[src/rtl/vga_pkg.sv]
// Shared types and default 640x480@60 timing for the VGA timing generator.
// The per-state length and successor helpers are shared by the H and V state machines.
package vga_pkg;

  typedef enum logic [1:0] {
    VISIBLE     = 2'd0,
    FRONT_PORCH = 2'd1,
    SYNC_PULSE  = 2'd2,
    BACK_PORCH  = 2'd3
  } state_t;

  localparam int DEF_H_ACTIVE = 640;
  localparam int DEF_H_FP     = 16;
  localparam int DEF_H_SYNC   = 96;
  localparam int DEF_H_BP     = 48;
  localparam int DEF_V_ACTIVE = 480;
  localparam int DEF_V_FP     = 10;
  localparam int DEF_V_SYNC   = 2;
  localparam int DEF_V_BP     = 33;

  function automatic state_t next_state(state_t s);
    state_t n;
    case (s)
      VISIBLE:     n = FRONT_PORCH;
      FRONT_PORCH: n = SYNC_PULSE;
      SYNC_PULSE:  n = BACK_PORCH;
      default:     n = VISIBLE;
    endcase
    return n;
  endfunction

  function automatic logic [11:0] seg_len(state_t s, int a, int f, int sy, int b);
    logic [11:0] len;
    case (s)
      VISIBLE:     len = 12'(a);
      FRONT_PORCH: len = 12'(f);
      SYNC_PULSE:  len = 12'(sy);
      default:     len = 12'(b);
    endcase
    return len;
  endfunction

endpackage

[src/rtl/vga_delay_line.sv]
// Enable-gated shift register with a configurable reset pattern.
// DEPTH of 0 degenerates to a straight wire.
module vga_delay_line #(
  parameter int               WIDTH   = 3,
  parameter int               DEPTH   = 1,
  parameter logic [WIDTH-1:0] RST_VAL = '0
) (
  input  logic             clk,
  input  logic             rst,
  input  logic             en_i,
  input  logic [WIDTH-1:0] d_i,
  output logic [WIDTH-1:0] q_o
);

  generate
    if (DEPTH == 0) begin : g_wire
      logic unused_ctl;
      assign unused_ctl = clk ^ rst ^ en_i;
      assign q_o = d_i;
    end else begin : g_pipe
      for (genvar gi = 0; gi < DEPTH; gi++) begin : g_stage
        logic [WIDTH-1:0] stage_d;
        logic [WIDTH-1:0] stage_q;
        if (gi == 0) begin : g_first
          assign stage_d = d_i;
        end else begin : g_next
          assign stage_d = g_stage[gi-1].stage_q;
        end
        always_ff @(posedge clk or posedge rst) begin
          if (rst) begin
            stage_q <= RST_VAL;
          end else if (en_i) begin
            stage_q <= stage_d;
          end
        end
      end
      assign q_o = g_stage[DEPTH-1].stage_q;
    end
  endgenerate

endmodule

[src/rtl/vga_timing_gen.sv]
// Parametrised VGA timing generator with pixel replication and SRAM-latency-aligned syncs.
// Define VGA_VBLANK_IRQ_EN to build the sticky vertical-blank interrupt flag.
module vga_timing_gen
  import vga_pkg::*;
#(
  parameter int H_ACTIVE    = DEF_H_ACTIVE,
  parameter int H_FP        = DEF_H_FP,
  parameter int H_SYNC      = DEF_H_SYNC,
  parameter int H_BP        = DEF_H_BP,
  parameter int V_ACTIVE    = DEF_V_ACTIVE,
  parameter int V_FP        = DEF_V_FP,
  parameter int V_SYNC      = DEF_V_SYNC,
  parameter int V_BP        = DEF_V_BP,
  parameter int HSYNC_POL   = 0,
  parameter int VSYNC_POL   = 0,
  parameter int SCALE_SHIFT = 0,
  parameter int PIPE_LAT    = 1,
  parameter int ADDR_W      = 19
) (
  input  logic              clk_25mhz,
  input  logic              rst,
  input  logic              en,
  input  logic              irq_clr,
  output logic              hsync,
  output logic              vsync,
  output logic              video_on,
  output logic [11:0]       pix_x,
  output logic [11:0]       pix_y,
  output logic              line_start,
  output logic              frame_start,
  output logic [ADDR_W-1:0] sram_addr,
  output logic              vblank_irq
);

  localparam logic              HPOL       = (HSYNC_POL != 0);
  localparam logic              VPOL       = (VSYNC_POL != 0);
  localparam logic [11:0]       SCALE_MASK = 12'((1 << SCALE_SHIFT) - 1);
  localparam logic [ADDR_W-1:0] LINE_STEP  = ADDR_W'(H_ACTIVE >> SCALE_SHIFT);

  state_t            h_state_q, h_state_d, v_state_q, v_state_d;
  logic [11:0]       h_cnt_q, h_cnt_d, v_cnt_q, v_cnt_d;
  logic [ADDR_W-1:0] addr_q, addr_d, base_q, base_d;
  logic              h_last, v_last, end_of_line, end_of_frame, visible;
  logic [2:0]        tim_raw, tim_dly;

  assign h_last       = (h_cnt_q == seg_len(h_state_q, H_ACTIVE, H_FP, H_SYNC, H_BP) - 12'd1);
  assign v_last       = (v_cnt_q == seg_len(v_state_q, V_ACTIVE, V_FP, V_SYNC, V_BP) - 12'd1);
  assign end_of_line  = (h_state_q == BACK_PORCH) && h_last;
  assign end_of_frame = end_of_line && (v_state_q == BACK_PORCH) && v_last;
  assign visible      = (h_state_q == VISIBLE) && (v_state_q == VISIBLE);

  always_comb begin
    h_state_d = h_state_q;
    h_cnt_d   = h_cnt_q;
    v_state_d = v_state_q;
    v_cnt_d   = v_cnt_q;
    if (en) begin
      if (h_last) begin
        h_state_d = next_state(h_state_q);
        h_cnt_d   = '0;
      end else begin
        h_cnt_d = h_cnt_q + 12'd1;
      end
      if (end_of_line) begin
        if (v_last) begin
          v_state_d = next_state(v_state_q);
          v_cnt_d   = '0;
        end else begin
          v_cnt_d = v_cnt_q + 12'd1;
        end
      end
    end
  end

  // A framebuffer row is reused for 2^S lines; the base only steps on the last of them.
  always_comb begin
    base_d = base_q;
    addr_d = addr_q;
    if (en) begin
      if (end_of_frame) begin
        base_d = '0;
        addr_d = '0;
      end else if (end_of_line && (v_state_q == VISIBLE)) begin
        if ((v_cnt_q & SCALE_MASK) == SCALE_MASK) begin
          base_d = base_q + LINE_STEP;
        end
        addr_d = base_d;
      end else if (visible && ((h_cnt_q & SCALE_MASK) == SCALE_MASK)) begin
        addr_d = addr_q + ADDR_W'(1);
      end
    end
  end

  always_ff @(posedge clk_25mhz or posedge rst) begin
    if (rst) begin
      h_state_q <= VISIBLE;
      v_state_q <= VISIBLE;
      h_cnt_q   <= '0;
      v_cnt_q   <= '0;
      addr_q    <= '0;
      base_q    <= '0;
    end else begin
      h_state_q <= h_state_d;
      v_state_q <= v_state_d;
      h_cnt_q   <= h_cnt_d;
      v_cnt_q   <= v_cnt_d;
      addr_q    <= addr_d;
      base_q    <= base_d;
    end
  end

  assign tim_raw = {~((h_state_q == SYNC_PULSE) ^ HPOL),
                    ~((v_state_q == SYNC_PULSE) ^ VPOL),
                    visible};

  vga_delay_line #(
    .WIDTH  (3),
    .DEPTH  (PIPE_LAT),
    .RST_VAL({~HPOL, ~VPOL, 1'b0})
  ) u_dly (
    .clk (clk_25mhz),
    .rst (rst),
    .en_i(en),
    .d_i (tim_raw),
    .q_o (tim_dly)
  );

  assign hsync       = tim_dly[2];
  assign vsync       = tim_dly[1];
  assign video_on    = tim_dly[0];
  assign pix_x       = visible ? h_cnt_q : 12'd0;
  assign pix_y       = visible ? v_cnt_q : 12'd0;
  assign line_start  = en && !rst && visible && (h_cnt_q == 12'd0);
  assign frame_start = line_start && (v_cnt_q == 12'd0);
  assign sram_addr   = addr_q;

`ifdef VGA_VBLANK_IRQ_EN
  logic irq_q, irq_d;

  // Set takes priority so an edge landing with a clear is never lost.
  always_comb begin
    irq_d = irq_q;
    if (irq_clr) begin
      irq_d = 1'b0;
    end
    if (en && end_of_line && (v_state_q == VISIBLE) && v_last) begin
      irq_d = 1'b1;
    end
  end

  always_ff @(posedge clk_25mhz or posedge rst) begin
    if (rst) begin
      irq_q <= 1'b0;
    end else begin
      irq_q <= irq_d;
    end
  end

  assign vblank_irq = irq_q;
`else
  logic irq_clr_unused;
  assign irq_clr_unused = irq_clr;
  assign vblank_irq     = 1'b0;
`endif

endmodule
[config.mk]
export PLATFORM = asap7
export DESIGN_NAME = vga_timing_gen
export DESIGN_NICKNAME = d
export VERILOG_FILES = /design/src/rtl/vga_pkg.sv /design/src/rtl/vga_delay_line.sv /design/src/rtl/vga_timing_gen.sv
export SDC_FILE = /design/constraint.sdc
export NUM_CORES = 1
export LEC_CHECK = 0
export BUFFER_PORTS_ARGS = -buffer_cell BUFx2_ASAP7_75t_R
export CORE_ASPECT_RATIO = 0.5
export CORE_MARGIN = 1
export CORE_UTILIZATION = 64
export CORNER = TC
export CTS_CLUSTER_SIZE = 12
export DETAILED_ROUTE_END_ITERATION = 8
export PLACE_DENSITY = 0.89
export SYNTH_ARGS = -nofsm -noshare
export SYNTH_HDL_FRONTEND = slang
export SYNTH_HIERARCHICAL = 1
export SYNTH_MINIMUM_KEEP_SIZE = 0
export SYNTH_SLANG_ARGS = --single-unit
[constraint.sdc]
# times in ps, capacitances in fF
create_clock -name clk_25mhz -period 730 [get_ports clk_25mhz]
set_input_delay 109.5 -clock clk_25mhz [delete_from_list [all_inputs] [get_ports clk_25mhz]]
set_output_delay 109.5 -clock clk_25mhz [all_outputs]
set_load 5 [all_outputs]
==> qor.csv, run 1 <==
metric,value,unit
status,"finished, final reports clean",
Max Root-Sink Buffers,2,
period utilisation layout,82.5,%
Core Rows,24,
clock sink count,62,
Die Wd,15.6,um
Max Fclk,1660,MHz
max_slew headroom,33.5,%
post-synth top area cell,DFFASRHQNx1,
clock skew,4.61,ps
CTS tree,done,
number of buffers created by CTS,9,
Initial DRT Pass Iterations,4,
final wirelength,1080,um
worst min-delay path category,input port to async pin,
pwr/cell area,3300,mW/mm^2
Final nets,535,
Setup-failing EPs final,0,
Antenna Nets Post-Route,0,
"Seq/Total Area, Yosys",40.0,%
Least-Margin Pin Slew,213,ps
Seq cells post-synth,62,
Leakage,0.0531,uW
final hold vios,0,
Mapped Avg Cell Area,0.136,sq um
number of hold buffers added after cts,0,
Residual DRC,0,
top-area cell type share of the netlist area,40.0,%
Setup WS post-layout,127,ps
first-pass GRT wire length,1770,um
Die Area,137,sq um
vias per cell,7.36,
Worst Setup Start Kind,register,
Starting Density,67.2,%
layout cell share with drive strength beyond 1,32.8,%
Max rail drop VDD,0.00100,V
DR WL/cell,1.85,um
Crit Path Class,register to primary output,
clock slew at reported path FFs,19,ps
largest net degree at the start of global routing,60,
First DRT Iteration DRCs,120,
RSZ-0062 raised after global routing,false,
Cells after Synth,432,
TNS Setup,0,ps
Max Slew Vio Count,0,
Root Driver,BUFx4,
yosys warns,33,
Mapped Area,58.8,sq um
core area,87.5,sq um
CP Capture Type,primary output,
post-cts sizing count,0,
Post-synth ARST share,100,%
DP HPWL,789,um
"Primary FF master, synth",DFFASRHQNx1,
max cap viols,0,
"top cells by area, synth","DFFASRHQNx1, AO21x1, NOR2x1",
vias,4285,
Ant. Diodes,0,
# H-tree levels,3,
CP required,621,ps
crit path max fanout,19,
die span in y,8.78,um
Top Ports,53,
synthesis-to-layout area growth,12.8,%
Worst Reg-to-Reg Cells,8,
vias in the first global route,3879,
post-synthesis cell type count,39,
remaining global-route overflow,0,
CP arrival,493,ps
Port Buffers,50,
gr usage total,9.99,%
final worst path period need,603,ps
Final GP Congestion,0.555,
worst skew pair latency,62,ps
# Post-CTS Setup Buffers,0,
post-place setup slack,198,ps
==> kinds of logic after synthesis <==
family                   share of synthesized area (%)
AO/OA/AOI/OAI                                     17.4
XOR/XNOR                                          8.75
adder cells (fa/ha/maj)                          0.223
buffers and inverters                             6.64
flip-flops                                        40.0
other                                            0.223
AND/OR/NAND/NOR                                   26.8
==> cell usage in the layout, fill, tap and decap left out, drive strengths merged <==
cell type and n:
XNOR2 14, AOI211 1, OR4 12, NOR3 2, AND2 21, NOR2 36, OA21 24, OR5 6
DFFASRHQN 62, AO22 8, NAND2 23, OAI21 14, INV 43, OAI22 2, MAJ 1, OR2 15
XOR2 18, OA211 2, AOI21 2, TIELO 1, TIEHI 62, OR3 27, AND3 12, AO21 43
AO32 3, BUF 66, AND5 6, AND4 7, NAND3 1
==> power by group <==
part / leakage (uW) / internal (uW) / switching, uW
Clock: 0.00206 / 40.7 / 33.5
Combinational: 0.0403 / 21.2 / 18.7
Sequential: 0.0107 / 87.5 / 17.3
==> worst paths after layout <==
path | from | end | slack [ps]
max | v_state_q[0]$_DFFE_PP0P_ | frame_start | 127
min | rst | u_dly/q_o[0]$_DFFE_PP0P_ | 52
max reg2reg | v_state_q[0]$_DFFE_PP0P_ | sram_addr[13]$_DFFE_PP0P_ | 309
min reg2reg | v_cnt_q[11]$_DFFE_PP0P_ | v_cnt_q[11]$_DFFE_PP0P_ | 67
max in group asynchronous | rst | base_q[12]$_DFFE_PP0P_ | 569
min in group clk_25mhz | v_cnt_q[11]$_DFFE_PP0P_ | v_cnt_q[11]$_DFFE_PP0P_ | 67
==> through the flow <==
step	power, uW	instance area (sq um)	utilization, %	instances	hold slack [ps]
3_3_place_gp	145	64.7	74.0	568	66.8
6_report	219	66.4	75.9	582	51.5
4_1_cts	219	66.4	75.9	582	50.2
5_1_grt	225	66.4	75.9	582	48.5
3_5_place_dp	146	64.7	74.0	568	68.2
2_1_floorplan	144	61.5	-	492	63.7
==> metal layers <==
layer / track usage, % / up-vias / wire, um
M4: 3.48 / 43 / 139
M1: - / 1596 / -
M2: 22.8 / 2310 / 386
M6: 0 / 0 / 0
M5: 3.29 / 0 / 37
M7: 0 / - / 0
M3: 19.4 / 336 / 514
==> worst max-delay path, stage by stage (launching register included) <==
cell and delay [ps]:
DFFASRHQNx1 100, NAND2x2 36, OR3x1 37, BUFx3 39
INVx2 42, AND5x1 48, AND5x1 46, AND5x1 44
BUFx2 29
==> cell type report <==
cell class	count	area (sq um)
Multi-Input combinational cell	300	31.3
Tap cell	48	1.40
Clock buffer	14	1.65
Inverter	43	1.95
Fill cell	458	21.1
Tie cell	63	2.76
Sequential cell	62	23.5
Timing Repair Buffer	52	3.82
==> state kept, by name, indices dropped and copies added, names as in the netlist <==
register and flops:
sram_addr 19, base_q 12, h_cnt_q 12, v_cnt_q 12, u_dly/q_o 3, h_state_q 2
v_state_q 2
==> cells in the mapped netlist, drive strengths merged (3+ instances only) <==
| cell | instances |
|---|---|
| XNOR2 | 14 |
| AO32 | 3 |
| AO21 | 43 |
| XOR2 | 18 |
| OR5 | 6 |
| NAND2 | 23 |
| NOR2 | 36 |
| AND3 | 12 |
| AND5 | 6 |
| DFFASRHQN | 62 |
| AND2 | 21 |
| INV | 43 |
| OR2 | 15 |
| AND4 | 7 |
| OR3 | 27 |
| OAI21 | 14 |
| AO22 | 8 |
| OR4 | 12 |
| OA21 | 24 |
| BUF | 24 |
Note: power is estimated with default switching activity, not from simulation.
==> run 2, diff against run 1 <==
Settings changed: CORE_UTILIZATION 64 to 54, PLACE_DENSITY 0.89 to 0.8.
Clock period 730 ps to 490 ps, I/O delays scaled along.
==> run 2 against run 1 <==
Non-clock buffer count grew 4. Clock skew rose by 0.28 ps. Combinational power is 55% higher. Largest cell class unchanged. Final area up 0.79%. Routed wire length increased by 2.0%. Via count barely moved. First-iteration DRC count shrank 17%. Clock power grew 50%. Global-route usage shrank 1.2 points. Sequential power rose by 47%. Worst setup slack got worse by 110 ps.
==> qor.csv, run 2 (same netlist as run 1, synthesis figures left out) <==
metric,value,unit,change
status,"finished, final reports clean",,
vias in the first global route,3912,,+0.85%
synthesis-to-layout area growth,13.7,%,
remaining global-route overflow,0,,unchanged
CP required,417,ps,-204 ps
Worst Setup Start Kind,register,,
final hold vios,0,,unchanged
Max Root-Sink Buffers,2,,unchanged
Core Rows,27,,+13%
vias per cell,7.24,,-1.6%
Final Hold Slack,15.2,ps,-36.3 ps
Die Wd,16.8,um,+7.7%
First DRT Iteration DRCs,100,,-17%
worst skew pair latency,62,ps,about the same
RSZ-0062 raised after global routing,false,,
final wirelength,1100,um,+2.0%
Die Area,157,sq um,+15%
total power,327,uW,+49%
max FFs per register,19,,unchanged
Antenna Nets Post-Route,0,,unchanged
Crit Path Class,register to primary output,,
# Post-CTS Setup Buffers,0,,unchanged
post-cts sizing count,0,,unchanged
CP Capture Type,primary output,,
Port Buffers,50,,unchanged
Final nets,539,,+0.75%
crit path max fanout,12,,-7
Setup-failing EPs final,0,,unchanged
wl on M2,412,um,+6.7%
most frequent cells in the layout,"DFFASRHQNx1, TIEHIx1, BUFx2",,
clock slew at reported path FFs,19,ps,about the same
M3 WL,531,um,+3.3%
core area,107,sq um,+22%
die span in y,9.38,um,+6.9%
clock skew,4.89,ps,+0.280 ps
worst min-delay path category,input port to async pin,,
final worst path period need,475,ps,
CTS tree,done,,
gr usage total,8.82,%,-1.2 points
max_slew headroom,36.2,%,+2.7 points
max cap viols,0,,unchanged
Max Slew Vio Count,0,,unchanged
Starting Density,54.9,%,-12 points
Root Driver,BUFx4,,
first-pass GRT wire length,1820,um,+2.5%
Initial DRT Pass Iterations,4,,unchanged
number of buffers created by CTS,9,,unchanged
Residual DRC,0,,unchanged
DR WL/cell,1.86,um,+0.32%
period utilisation layout,97.0,%,
largest net degree at the start of global routing,60,,unchanged
vias,4287,,+0.047%
fill count,590,,+29%
Least-Margin Pin Slew,204,ps,-8.76 ps
Top Ports,53,,unchanged
number of hold buffers added after cts,0,,unchanged
TNS Setup,0,ps,unchanged
layout cell share with drive strength beyond 1,33.3,%,+0.50 points
pwr/cell area,4890,mW/mm^2,+48%
clock sink count,62,,unchanged
# H-tree levels,3,,unchanged
DP HPWL,798,um,+1.2%
Max Fclk,2100,MHz,
M4 WL,125,um,-10%
Max rail drop VDD,0.00235,V,+130%
Final GP Congestion,0.586,,+5.7%
CP arrival,402,ps,-91 ps
Ant. Diodes,0,,unchanged
Leakage,0.0537,uW,+1.1%
[run 2: cell types whose count changed in the layout (fill, tap and decap cells not counted)]
| cell | previous run | this run |
|---|---|---|
| BUFx3 | 2 | 6 |
[run 2: per-layer routing]
| metal | global-route usage, % | part of all wire, % |
|---|---|---|
| M7 | 0 | 0 |
| M6 | 0 | 0 |
| M5 | 2.28 | 2.8 |
| M4 | 3.05 | 11 |
| M3 | 17.0 | 48 |
| M2 | 20.8 | 37 |
[run 2: layout make-up]
type,instances,area [sq um],area share [%]
Multi-Input combinational cell,300,31.3,46.8
Sequential cell,62,23.5,35.1
Timing Repair Buffer,56,4.17,6.23
Tie cell,63,2.76,4.12
Inverter,43,1.95,2.92
Clock buffer,14,1.65,2.46
Tap cell,54,1.57,2.35
[run 2: path summary, 6_finish.rpt]
path                                               start  slack, ps  depth (start not counted)                   endpoint
worst min register to register   v_cnt_q[11]$_DFFE_PP0P_         67                          1    v_cnt_q[11]$_DFFE_PP0P_
min in group clk_25mhz                                en         65                          4     h_cnt_q[4]$_DFFE_PP0P_
max in group asynchronous                            rst        371                          3  sram_addr[13]$_DFFE_PP0P_
worst min-delay path                                 rst         15                          2   u_dly/q_o[0]$_DFFE_PP0P_
worst max register to register    h_cnt_q[1]$_DFFE_PP0P_         87                          7  sram_addr[14]$_DFFE_PP0P_
worst max-delay path            h_state_q[1]$_DFFE_PP0P_         15                          7                frame_start
[run 2: worst max-delay path, cell delays in order, from the launching register on]
cell and delay, ps:
DFFASRHQNx1 84, INVx1 23, OR3x1 38, INVx2 27
AND5x1 47, AND5x1 46, AND5x1 44, BUFx2 29
[run 2: power by group]
part	total, uW	internal [uW]	switching, uW	leakage, uW
combinational	61.7	32.2	29.4	0.0409
sequential	154	130	24.0	0.0107
clock	111	60.6	50.4	0.00206
total	327	223	104	0.0537
[run 2: metrics by stage]
step | std cells | utilization [%] | area, sq um | setup WS [ps]
6_report | 592 | 62.5 | 66.9 | 14.7
5_1_grt | 592 | 62.5 | 66.9 | 2.16
4_1_cts | 592 | 62.5 | 66.9 | 13.6
3_5_place_dp | 578 | 60.9 | 65.2 | 81.7
3_3_place_gp | 578 | 60.9 | 65.2 | 84.9
2_1_floorplan | 492 | - | 61.5 | 41.5
==> run 3, diff against run 2 <==
Settings changed: CORE_UTILIZATION 54 to 40, PLACE_DENSITY 0.8 to 0.63, SETUP_SLACK_MARGIN from default to 15.0.
==> run 3 against run 2 <==
Core utilization down 15 points. Final area up 1.0%. Hold slack worse by 2.1 ps. Clock skew down 0.27 ps. Global-route usage down 1.8 points. Combinational power about the same. Die area up 29%. Power up 4.0%. Worst setup slack better by 26 ps. Critical path depth unchanged. Sequential share of layout area down 0.35 points. Non-clock buffer count up 2.
==> qor.csv, run 3 (same netlist as run 1, synthesis figures left out) <==
metric,value,unit,change
power share of the combinational group,18.2,%,-0.7 points
clock skew,4.62,ps,-0.270 ps
Leakage,0.0546,uW,+1.6%
Initial DRT Pass Iterations,3,,-1
sequential power share,45.4,%,-1.8 points
fin util,47.2,%,-15 points
DR WL/cell,1.87,um,+0.67%
Max Slew Vio Count,0,,unchanged
Residual DRC,0,,unchanged
Antenna Nets Post-Route,0,,unchanged
first-pass GRT wire length,1840,um,+1.3%
Least-Margin Pin Slew,190,ps,-14.5 ps
clock sink count,62,,unchanged
Reg2Reg Setup Slack,84,ps,-3 ps
Max Root-Sink Buffers,2,,unchanged
number of buffers created by CTS,9,,unchanged
remaining global-route overflow,0,,unchanged
max FFs per register,19,,unchanged
die span in y,10.6,um,+13%
Port Buffers,50,,unchanged
Starting Density,41.1,%,-14 points
Die Area,203,sq um,+29%
Crit Path Class,register to primary output,,
Root Driver,BUFx4,,
number of cells on the critical path,7,,unchanged
synthesis-to-layout area growth,14.8,%,
Ant. Diodes,0,,unchanged
most frequent cells in the layout,"DFFASRHQNx1, TIEHIx1, BUFx2",,
worst min-delay path category,input port to async pin,,
Final nets,541,,+0.37%
layout cell share with drive strength beyond 1,33.6,%,+0.37 points
GRT busiest layer,M2,,
M4 Track Usage GR,2.33,%,-0.72 points
Worst Reg-to-Reg Cells,7,,unchanged
Setup-failing EPs final,0,,unchanged
Sw Pwr,108,uW,+3.8%
RSZ-0062 raised after global routing,false,,
max_slew headroom,40.7,%,+4.5 points
core area,143,sq um,+34%
Critical R2R Launch,h_cnt_q[0]$_DFFE_PP0P_,,
Worst Setup Start Kind,register,,
CP Capture Type,primary output,,
clock slew at reported path FFs,20,ps,about the same
clock share of power,36.4,%,+2.5 points
Top Ports,53,,unchanged
post-place setup slack,81.5,ps,-0.144 ps
Top delay family on crit path,simple AND/OR/NAND/NOR gates,,
# H-tree levels,3,,unchanged
final instance area,67.6,sq um,+1.0%
Setup WS post-layout,40.8,ps,+26.1 ps
Max Fclk,2230,MHz,+5.8%
GR Layer Usage M2,17.0,%,-3.8 points
TNS Setup,0,ps,unchanged
CP most frequent cell,AND5x1,,
CP Launch Point,v_state_q[0]$_DFFE_PP0P_,,
DP Area,65.4,sq um,+0.22%
worst skew pair latency,63,ps,about the same
crit path max fanout,12,,unchanged
Net Sw Frac,31.7,%,-0.044 points
cell chain of the critical path,NAND2x2 > OR3x1 > INVx3 > AND5x1 > AND5x1 > AND5x1 > BUFx2,,
First DRT Iteration DRCs,90,,-10%
CP arrival,376,ps,-26 ps
final hold vios,0,,unchanged
M3 usage,13.4,%,-3.6 points
gr usage total,7.06,%,-1.8 points
max cap viols,0,,unchanged
vias per cell,6.98,,-3.6%
slowest cell on the critical path,DFFASRHQNx1,,
status,"finished, final reports clean",,
Max stage delay on crit path,69,ps,-15 ps
Core Rows,31,,+15%
RR Endpoint,sram_addr[15]$_DFFE_PP0P_,,
Max rail drop VDD,0.00174,V,-26%
DP HPWL,823,um,+3.1%
pwr/cell area,5030,mW/mm^2,+3.0%
CP required,417,ps,about the same
number of hold buffers added after cts,0,,unchanged
Internal,232,uW,+4.1%
largest net degree at the start of global routing,60,,unchanged
Die Wd,19.2,um,+14%
Final Hold Slack,13.1,ps,-2.14 ps
Final GP Congestion,0.574,,-2.1%
final worst path period need,449,ps,-26.1 ps
CTS tree,done,,
final wirelength,1130,um,+2.5%
period utilisation layout,91.7,%,-5.3 points
Worst Path Buf+Inv,2,,-1
vias,4209,,-1.8%
crit path capture,frame_start,,
vias in the first global route,3859,,-1.4%
[run 3: changes by cell type in the layout (fill, tap and decap cells not counted), sizes merged]
| cell | delta |
|---|---|
| BUF | +2 |
| INV | +1 |
[run 3: repair_timing]
| action | 4_1_cts | 5_1_grt |
|---|---|---|
| pin swaps | 0 | 1 |
| setup buffers | 1 | 2 |
| hold endpoints to repair | 0 | 0 |
| gates resized for setup | 0 | 1 |
| endpoints found under the setup margin | 1 | 1 |
[run 3: final cells by class]
class                      count  area, sq um
multi-input combinational    300         31.3
sequential                    62         23.5
tap                           62         1.81
clock buffer                  14         1.81
timing repair buffer          58         4.34
inverter                      43         1.97
clock inverter                 1       0.0875
tie                           63         2.76
fill                         801         75.7
[run 3: metrics by stage]
stage / total power, uW / instances
final: 340 / 603
after CTS: 342 / 601
after global routing: 351 / 603
after floorplan: 215 / 492
after detailed placement: 219 / 585
after global placement: 218 / 585
[run 3: worst min-delay path by stage]
stage,from,to,slack [ps],cells past startpoint
final,rst,u_dly/q_o[0]$_DFFE_PP0P_,13,2
after global routing,rst,u_dly/q_o[0]$_DFFE_PP0P_,12,2
after CTS,rst,u_dly/q_o[0]$_DFFE_PP0P_,12,2
after detailed placement,v_cnt_q[11]$_DFFE_PP0P_,v_cnt_q[11]$_DFFE_PP0P_,68,1
after global placement,v_cnt_q[11]$_DFFE_PP0P_,v_cnt_q[11]$_DFFE_PP0P_,67,1
after floorplan,rst,u_dly/q_o[0]$_DFFE_PP0P_,60,1
[run 3: metal layers]
layer | vias up | wire length (um)
M5 | 0 | 31
M4 | 39 | 79
M1 | 1609 | -
M6 | 0 | 0
M3 | 184 | 524
M2 | 2377 | 492
M7 | - | 0
[run 3: power by group through the flow]
stage	Combinational [uW]	Clock, uW	Sequential [uW]
after floorplan	68.5	0	146
after global placement	60.6	0	158
after detailed placement	61.3	0	158
after CTS	61.8	126	154
after global routing	64.9	131	156
final	61.8	124	155
